### src/rtl/alu_issue_stage_if.sv
// Handshake bundle between the ALU issue stage and its neighbours: instruction intake on the
// in_* side, issued ALU operands on the out_* side.
interface alu_issue_stage_if #(
    parameter int XLEN = 32
);
    logic            in_valid;
    logic            in_ready;
    logic [31:0]     in_instr;
    logic [XLEN-1:0] in_pc;
    logic [XLEN-1:0] in_rs1_data;
    logic [XLEN-1:0] in_rs2_data;

    logic            out_valid;
    logic            out_ready;
    logic [XLEN-1:0] out_op1;
    logic [XLEN-1:0] out_op2;
    logic [3:0]      out_op_code;
    logic [4:0]      out_rd;
    logic            out_illegal;

    modport slave (
        input  in_valid, in_instr, in_pc, in_rs1_data, in_rs2_data, out_ready,
        output in_ready, out_valid, out_op1, out_op2, out_op_code, out_rd, out_illegal
    );

    modport master (
        output in_valid, in_instr, in_pc, in_rs1_data, in_rs2_data, out_ready,
        input  in_ready, out_valid, out_op1, out_op2, out_op_code, out_rd, out_illegal
    );
endinterface

### src/rtl/alu_issue_stage.sv
// RV32I ALU-class decode/issue stage: decodes OP, OP-IMM, LUI and AUIPC into ALU operands and
// op_code, presented through a 2-entry skid buffer (main register M, overflow register S).
module alu_issue_stage #(
    parameter int XLEN = 32
) (
    input  logic              clk,
    input  logic              rst,
    alu_issue_stage_if.slave  bus
);
    typedef enum logic [3:0] {
        ALU_AND  = 4'b0000,
        ALU_OR   = 4'b0001,
        ALU_XOR  = 4'b0010,
        ALU_SLT  = 4'b0011,
        ALU_ADD  = 4'b0100,
        ALU_SUB  = 4'b0101,
        ALU_SLL  = 4'b0110,
        ALU_SRL  = 4'b0111,
        ALU_SLTU = 4'b1000,
        ALU_PASS = 4'b1111
    } alu_op_e;

    typedef struct packed {
        logic [XLEN-1:0] op1;
        logic [XLEN-1:0] op2;
        alu_op_e         op_code;
        logic [4:0]      rd;
        logic            illegal;
    } entry_t;

    localparam logic [6:0] OPC_OP     = 7'b0110011;
    localparam logic [6:0] OPC_OP_IMM = 7'b0010011;
    localparam logic [6:0] OPC_LUI    = 7'b0110111;
    localparam logic [6:0] OPC_AUIPC  = 7'b0010111;

    // ALU_PASS doubles as the "not executable" marker (SRA/SRAI land here).
    function automatic alu_op_e funct3_op(input logic [2:0] funct3, input logic alt);
        case (funct3)
            3'b000:  return alt ? ALU_SUB : ALU_ADD;
            3'b001:  return ALU_SLL;
            3'b010:  return ALU_SLT;
            3'b011:  return ALU_SLTU;
            3'b100:  return ALU_XOR;
            3'b101:  return alt ? ALU_PASS : ALU_SRL;
            3'b110:  return ALU_OR;
            default: return ALU_AND;
        endcase
    endfunction

    logic [6:0]      opcode;
    logic [2:0]      funct3;
    logic [XLEN-1:0] imm_i;
    logic [XLEN-1:0] imm_u;
    entry_t          dec;

    assign opcode = bus.in_instr[6:0];
    assign funct3 = bus.in_instr[14:12];
    assign imm_i  = {{(XLEN-12){bus.in_instr[31]}}, bus.in_instr[31:20]};
    assign imm_u  = {bus.in_instr[31:12], 12'b0};

    always_comb begin
        // NOTE: every field gets a default before the case so no path leaves dec unassigned,
        // which would otherwise infer a latch.
        dec.op1     = bus.in_rs1_data;
        dec.op2     = '0;
        dec.op_code = ALU_PASS;
        dec.rd      = bus.in_instr[11:7];
        dec.illegal = 1'b0;
        case (opcode)
            OPC_OP: begin
                dec.op_code = funct3_op(funct3, bus.in_instr[30]);
                dec.op2     = bus.in_rs2_data;
            end
            OPC_OP_IMM: begin
                // Bit 30 is immediate data for ADDI, so it only selects a variant on shifts.
                dec.op_code = funct3_op(funct3, (funct3 != 3'b000) && bus.in_instr[30]);
                dec.op2     = imm_i;
            end
            OPC_LUI: begin
                dec.op_code = ALU_ADD;
                dec.op1     = '0;
                dec.op2     = imm_u;
            end
            OPC_AUIPC: begin
                dec.op_code = ALU_ADD;
                dec.op1     = bus.in_pc;
                dec.op2     = imm_u;
            end
            default: ;
        endcase
        if (dec.op_code == ALU_PASS) begin
            dec.illegal = 1'b1;
            dec.op1     = bus.in_rs1_data;
            dec.op2     = '0;
        end
    end

    entry_t m_ent;
    entry_t s_ent;
    logic   m_valid;
    logic   s_valid;
    logic   accept;
    logic   drain;

    // in_ready comes straight from the skid flag, keeping out_ready off the input path.
    assign bus.in_ready = !s_valid;
    assign accept       = bus.in_valid && !s_valid;
    assign drain        = m_valid && bus.out_ready;

    // NOTE: state uses non-blocking assignments so every register samples pre-edge values.
    always_ff @(posedge clk or posedge rst) begin
        if (rst) begin
            // NOTE: the payload registers are reset too, because the outputs must read zero
            // after reset and not just be flagged invalid.
            m_valid <= 1'b0;
            s_valid <= 1'b0;
            m_ent   <= '0;
            s_ent   <= '0;
        end else if (drain) begin
            if (s_valid) begin
                m_ent   <= s_ent;
                s_valid <= 1'b0;
            end else if (accept) begin
                m_ent <= dec;
            end else begin
                m_valid <= 1'b0;
            end
        end else if (!m_valid) begin
            if (accept) begin
                m_ent   <= dec;
                m_valid <= 1'b1;
            end
        end else if (accept) begin
            s_ent   <= dec;
            s_valid <= 1'b1;
        end
    end

    assign bus.out_valid   = m_valid;
    assign bus.out_op1     = m_ent.op1;
    assign bus.out_op2     = m_ent.op2;
    assign bus.out_op_code = m_ent.op_code;
    assign bus.out_rd      = m_ent.rd;
    assign bus.out_illegal = m_ent.illegal;
endmodule
### src/flat_wrapper.sv
// flat-port wrapper written by rule: the top's interface ports become plain ports
module alu_issue_stage_flat 
#(
    parameter int XLEN = 32
)
  (clk, rst, bus_in_valid, bus_in_instr, bus_in_pc, bus_in_rs1_data, bus_in_rs2_data, bus_out_ready, bus_in_ready, bus_out_valid, bus_out_op1, bus_out_op2, bus_out_op_code, bus_out_rd, bus_out_illegal);
  alu_issue_stage_if #(.XLEN(XLEN)) bus_i ();
  input  logic clk;
  input  logic rst;
  input wire logic [$bits(bus_i.in_valid)-1:0] bus_in_valid;
  input wire logic [$bits(bus_i.in_instr)-1:0] bus_in_instr;
  input wire logic [$bits(bus_i.in_pc)-1:0] bus_in_pc;
  input wire logic [$bits(bus_i.in_rs1_data)-1:0] bus_in_rs1_data;
  input wire logic [$bits(bus_i.in_rs2_data)-1:0] bus_in_rs2_data;
  input wire logic [$bits(bus_i.out_ready)-1:0] bus_out_ready;
  output wire logic [$bits(bus_i.in_ready)-1:0] bus_in_ready;
  output wire logic [$bits(bus_i.out_valid)-1:0] bus_out_valid;
  output wire logic [$bits(bus_i.out_op1)-1:0] bus_out_op1;
  output wire logic [$bits(bus_i.out_op2)-1:0] bus_out_op2;
  output wire logic [$bits(bus_i.out_op_code)-1:0] bus_out_op_code;
  output wire logic [$bits(bus_i.out_rd)-1:0] bus_out_rd;
  output wire logic [$bits(bus_i.out_illegal)-1:0] bus_out_illegal;
  assign bus_i.in_valid = bus_in_valid;
  assign bus_i.in_instr = bus_in_instr;
  assign bus_i.in_pc = bus_in_pc;
  assign bus_i.in_rs1_data = bus_in_rs1_data;
  assign bus_i.in_rs2_data = bus_in_rs2_data;
  assign bus_i.out_ready = bus_out_ready;
  assign bus_in_ready = bus_i.in_ready;
  assign bus_out_valid = bus_i.out_valid;
  assign bus_out_op1 = bus_i.out_op1;
  assign bus_out_op2 = bus_i.out_op2;
  assign bus_out_op_code = bus_i.out_op_code;
  assign bus_out_rd = bus_i.out_rd;
  assign bus_out_illegal = bus_i.out_illegal;
  alu_issue_stage #(.XLEN(XLEN)) u_core (.clk(clk), .rst(rst), .bus(bus_i));
endmodule
### config.mk
export PLATFORM = ihp-sg13g2
export DESIGN_NAME = alu_issue_stage_flat
export DESIGN_NICKNAME = d
export VERILOG_FILES = /design/src/rtl/alu_issue_stage_if.sv /design/src/rtl/alu_issue_stage.sv /design/src/flat_wrapper.sv
export SDC_FILE = /design/constraint.sdc
export NUM_CORES = 1
export LEC_CHECK = 0
export BUFFER_PORTS_ARGS = -buffer_cell sg13g2_buf_2
export CAP_MARGIN = 20
export CORE_MARGIN = 22
export CORE_UTILIZATION = 25
export CTS_CLUSTER_SIZE = 6
export DETAILED_ROUTE_END_ITERATION = 7
export PLACE_DENSITY = 0.4
export SLEW_MARGIN = 30
export SYNTH_ARGS = -nofsm -noshare
export SYNTH_HDL_FRONTEND = slang
export SYNTH_SLANG_ARGS = --single-unit
### constraint.sdc
create_clock -name clk -period 5.3 [get_ports clk]
set_clock_uncertainty 0.1 [all_clocks]
set_input_delay 1.06 -clock clk [delete_from_list [all_inputs] [get_ports clk]]
set_output_delay 1.06 -clock clk [all_outputs]
set_load 0.01 [all_outputs]
**Yosys cells after proc, flatten, opt, wreduce, memory -nomap -nowiden**

Cells that the tools add are included.

- Equality and inequality tests: 14
- Mux-type cells: 22
- Bitwise operators: 1
- Reduce and logical (&&, ||, !) cells: 12

Operators by type and width:

| operator | count |
|---|---|
| $mux 74 | 4 |
| $pmux 36 s3 | 1 |
| $mux 64 | 1 |
| $pmux 32 s2 | 1 |
| $pmux 4 s7 | 2 |
| $eq 7x5->1 const B | 2 |
| $eq 7x6->1 const B | 2 |
| $mux 1 | 11 |
| $eq 3x3->1 const B | 3 |
| $mux 4 | 2 |
| $eq 3x2->1 const B | 2 |
| $ne 2x2->1 const B | 3 |
| $eq 4x4->1 const B | 1 |
| $reduce_and 2->1 | 2 |
| $reduce_bool 2->1 | 2 |
| $eq 3x1->1 const B | 1 |
| $logic_and 1x1->1 | 3 |
| $logic_not 3->1 | 1 |
| $reduce_and 3->1 | 1 |
| $reduce_bool 3->1 | 1 |
| $reduce_or 2->1 | 1 |
| $logic_not 1->1 | 1 |
| $not 1->1 | 1 |

- Register bits after elaboration: 150
- Input port bits: 132
- Output and inout port bits: 76
- Logic and storage cells: 61

**Depth between registers and ports, before layout**

- Depth after elaboration: 10
- Depth in mapped cells: 8

**Worst setup path after synthesis**

OpenSTA, ideal clock, no wires.

- Path kind: in2reg
- From: in bus_in_instr[6]
- To: reg u_core.m_ent (netlist bit u_core.bus.out_op2[0])
- Arrival: 1,789 ps
- Data required time: 5,061 ps
- Slack: 3,272 ps
- Cell stages on the path: 7
- Buffers on the path: 3
- Path through: nand2b_1 buf_2 or3_1 buf_2 buf_4 or2_1 a221oi_1

- Cells in the longest elaborated chain, start to end: 8
- Elaborated cells between the ends (all ways): 12
- Classes of those cells: eq/ne (5); mux (6); reduce/logical (1)

RTL lines:

| what | RTL line | text |
|---|---|---|
| start: declaration | flat_wrapper.sv:11 | `input wire logic [$bits(bus_i.in_instr)-1:0] bus_in_instr;` |
| $eq 7x6->1 or $eq 7x5->1 (tied branches) | alu_issue_stage.sv:69 | `case (opcode)` |
| $reduce_or 2->1 (no source line) | - |  |
| $pmux 36 s3 (*) | alu_issue_stage.sv:69 |  |
| $eq 4x4->1 | alu_issue_stage.sv:91 | `if (dec.op_code == ALU_PASS) begin` |
| $mux 64 (*) | alu_issue_stage.sv:91 |  |
| $mux 74 (*) | alu_issue_stage.sv:123, alu_issue_stage.sv:129 |  |
| $mux 74, on equally long branches | alu_issue_stage.sv:128, alu_issue_stage.sv:120 |  |
| $mux 74 (*) | alu_issue_stage.sv:119 | `end else if (drain) begin` |
| end signal: assignment | alu_issue_stage.sv:121 | `m_ent <= s_ent;` |
| end: declaration | alu_issue_stage.sv:98 | `entry_t m_ent;` |

Every way passes the cells marked *; elsewhere a longest branch is shown, timed or not. The select of a mux whose other input is x is not followed.
A chain may end at the register's enable or synchronous reset.

**Worst setup path after layout**

- From: in bus_in_instr[3]
- To: reg u_core.m_ent (netlist bit u_core.bus.out_op2[12])

The elaborated chain is that of the path after synthesis.

==> results.json <==
{
  "power_mw": 4.835,
  "port_buffers": 207,
  "route.detailed.drc": 0,
  "seqCellArea_sq_mm": 0.007348,
  "setup_viol_count_final": 0,
  "syn_avg_cell_area_sq_um": 16.34,
  "holdBufCountCts": 0,
  "critical_path.max_stage_delay_ns": 0.26,
  "ctsResizeCount": 0,
  "wl_per_cell_um": 37.19,
  "maxCapViolations": 0,
  "fill_cells": 4043,
  "drv_fanout": 1,
  "cts_tree": "done",
  "worst_setup_path_end_kind": "flop",
  "period_needed_ns": 2.458,
  "finalCritPeriodShare_pct": 46.38,
  "min_delay_path_depth": 2,
  "multi_input_area_sq_mm": 0.006516,
  "dr_wl_metal4_um": 872,
  "yosysUniqueCellTypes": 27,
  "netlist_area_sq_mm": 0.01509,
  "netlist_instances": 924,
  "nWellTaps": 0,
  "nNetsFinal": 1357,
  "hold_violations": 0,
  "die_area_sq_mm": 0.08393,
  "hold_path_end": "u_core.s_ent[31]",
  "worst_path_most_repeated_cell": "buf_1",
  "finalMaxSlewViolations": 0,
  "violations": "fanout limit",
  "ys_dominant_reg_cell": "dfrbpq_1",
  "criticalPathCategory": "in -> reg",
  "regToRegSetupSlack_ns": 3.42,
  "vias_per_cell": 6.303,
  "grt_max_degree": 17,
  "grt_util_all_layers_pct": 7.075,
  "rr_worst_depth": 9,
  "cts_sinks": 150,
  "rsz0062_at_grt": "no",
  "critPathMaxFanout": 8,
  "synth_common_cells": "150 x dfrbpq_1, 121 x o21ai_1, 106 x nor2_1",
  "route.metal3.wl_um": 20350,
  "diodes": 0,
  "hold_class": "reg -> reg",
  "drtIter0Drc": 429,
  "syn2layout_area_growth_pct": 22.90,
  "vias": 7771,
  "crit_path_cell_trace": "buf_2 -> nand3b_1 -> nor2_2 -> buf_1 -> buf_1 -> buf_1 -> buf_1 -> nand3_1 -> a221oi_1",
  "cts.path.max_buffers": 3,
  "cts.htree.levels": 5,
  "crit_arrival_ns": 2.59,
  "hpwl_um": 36250,
  "hold_start": "u_core.s_ent[31]",
  "clock_latency_ns": 0.37,
  "yosysTopAreaCellShare_pct": 48.69,
  "tns_ns": 0,
  "reg2reg_from": "u_core.bus.out_valid",
  "ant_nets": 0,
  "fp.dieH_um": 289.7,
  "synth-seq-cells": 150,
  "ir_drop_uv": 3600,
  "cts.root.buffer_cell": "buf_8",
  "worstMarginPinSlew_ns": 0.3989,
  "synth_most_common_cell": "dfrbpq_1",
  "critPathLaunchType": "input pin",
  "grt_pass1_vias": 8388,
  "yosysTopAreaCell": "dfrbpq_1",
  "wirelength_um": 45850,
  "grt_pass1_wl_um": 66300,
  "leakage_nw": 2635,
  "cts.clk_slew.worst_paths_ns": 0.03,
  "worstPathRequired_ns": 5.43,
  "slew_headroom_pct": 84.09,
  "wl_metal2_um": 24600,
  "status": "finished with violations",
  "drtPass1Iterations": 4,
  "gp_congestion": 0.5628,
  "powerDensity_mw_per_mm2": 260.6,
  "yosysSeqAreaShare_pct": 48.69,
  "cts_setup_buffers": 0,
  "syn_nets": 1056,
  "antenna_found_initial": 0,
  "dieWidth_um": 289.7,
  "drive_gt1_share_pct": 21.09,
  "synth.area.top_cells": "dfrbpq_1 49%, o21ai_1 7.3%, a221oi_1 7.2%",
  "start_util_pct": 25.44,
  "yosys_warnings": 1,
  "worstReg2RegEnd": "u_core.s_ent[42]",
  "crit_path_top_delay_cell": "buf_1",
  "num_rows": 64,
  "core-area_sq_mm": 0.05934,
  "clock.fmax_mhz": 406.8,
  "ios": 208,
  "numCtsBuffers": 49,
  "grt-ovfl-total": 0
}
## logic make-up (layout without fill, tap and decap cells)
family	count (synthesis)	count (layout)	synth area share [%]
AOI/OAI and AO/OA	269	269	19.26
xor gates and xnor gates	1	1	0.09617
buffers and inverters	139	448	8.151
DFF	150	150	48.69
muxes	54	54	6.492
and+or+nand+nor	311	311	17.31
## through the flow
stage	utilization (%)	instance area (sq um)	instances	hold WS, ns	setup slack, ns
finish	31.26	18550	1233	0.1817	2.842
global route	31.26	18550	1233	0.1996	2.641
CTS	31.26	18550	1233	0.1846	2.831
detailed placement	28.64	16990	1174	0.1774	2.430
global placement	28.64	16990	1174	0.1746	2.446
floorplan	-	15090	924	0.1634	1.376
## cells in the final DEF (no fill, tap or decap)
| cell | netlist | final |
|---|---|---|
| buf_2 | 34 | 207 |
| dfrbpq_1 | 150 | 150 |
| buf_1 | 40 | 140 |
| o21ai_1 | 121 | 121 |
| nor2_1 | 106 | 106 |
| or2_1 | 82 | 82 |
| a221oi_1 | 75 | 75 |
| mux2_1 | 54 | 54 |
| inv_1 | 41 | 51 |
| a21oi_1 | 42 | 42 |
| nand2_1 | 38 | 38 |
| buf_8 | 7 | 33 |
| a22oi_1 | 29 | 29 |
| nor3_1 | 28 | 28 |
| nand3_1 | 22 | 22 |
| buf_16 | 0 | 16 |
| nand2b_1 | 12 | 12 |
| nor4_1 | 7 | 7 |
| nand3b_1 | 6 | 6 |
| nor2b_1 | 3 | 3 |
| nor2_2 | 2 | 2 |
| or3_1 | 2 | 2 |
| and2_1 | 2 | 2 |
| a21o_1 | 2 | 2 |
| inv_4 | 1 | 1 |
| xnor2_1 | 1 | 1 |
| nor3_2 | 1 | 1 |
## critical path: cells and delay by family
kind	cells	cell delay (ns)
buf+inv	5	0.88
simple gates	3	0.46
compound gates	1	0.17
## worst max path at each step
stage                    startpoint                      to  slack (ns)  cells after the start
finish              bus_in_instr[3]  u_core.bus.out_op2[12]        2.84                      9
global route        bus_in_instr[3]  u_core.bus.out_op2[12]        2.64                      9
CTS                 bus_in_instr[3]  u_core.bus.out_op2[19]        2.83                      9
detailed placement  bus_in_instr[3]  u_core.bus.out_op2[19]        2.43                      9
global placement    bus_in_instr[3]  u_core.bus.out_op2[12]        2.45                      9
floorplan                       rst  u_core.bus.out_illegal        1.38                      1
## sequential cells by signal, indices dropped and copies added, names as in the netlist
| signal | count |
|---|---|
| u_core.s_valid | 1 |
| u_core.bus.out_op2 | 32 |
| u_core.bus.out_rd | 5 |
| u_core.bus.out_illegal | 1 |
| u_core.bus.out_op_code | 4 |
| u_core.bus.out_op1 | 32 |
| u_core.bus.out_valid | 1 |
| u_core.s_ent | 74 |
## per-layer routing
| layer | global-route usage (%) | part of all wire, % | vias up |
|---|---|---|---|
| Metal5 | 0 | 0.061 | - |
| Metal4 | 0.06138 | 1.9 | 3 |
| Metal3 | 11.40 | 44 | 93 |
| Metal2 | 17.46 | 54 | 3670 |
| Metal1 | - | - | 4005 |
## area by class of cell
cell class                 instances  area share, %
timing repair buffer             347          15.60
clock buffer                      49          8.108
sequential                       150          39.61
multi-input combinational        635          35.12
inverter                          42          1.262
clock inverter                    10         0.2934
## power by group
part           total (mW)  internal (mW)  switching [mW]
clock network        1.33          0.901           0.427
registers            2.29           2.10           0.190
logic                1.21          0.506           0.706
(Power assumes the default switching activity.)
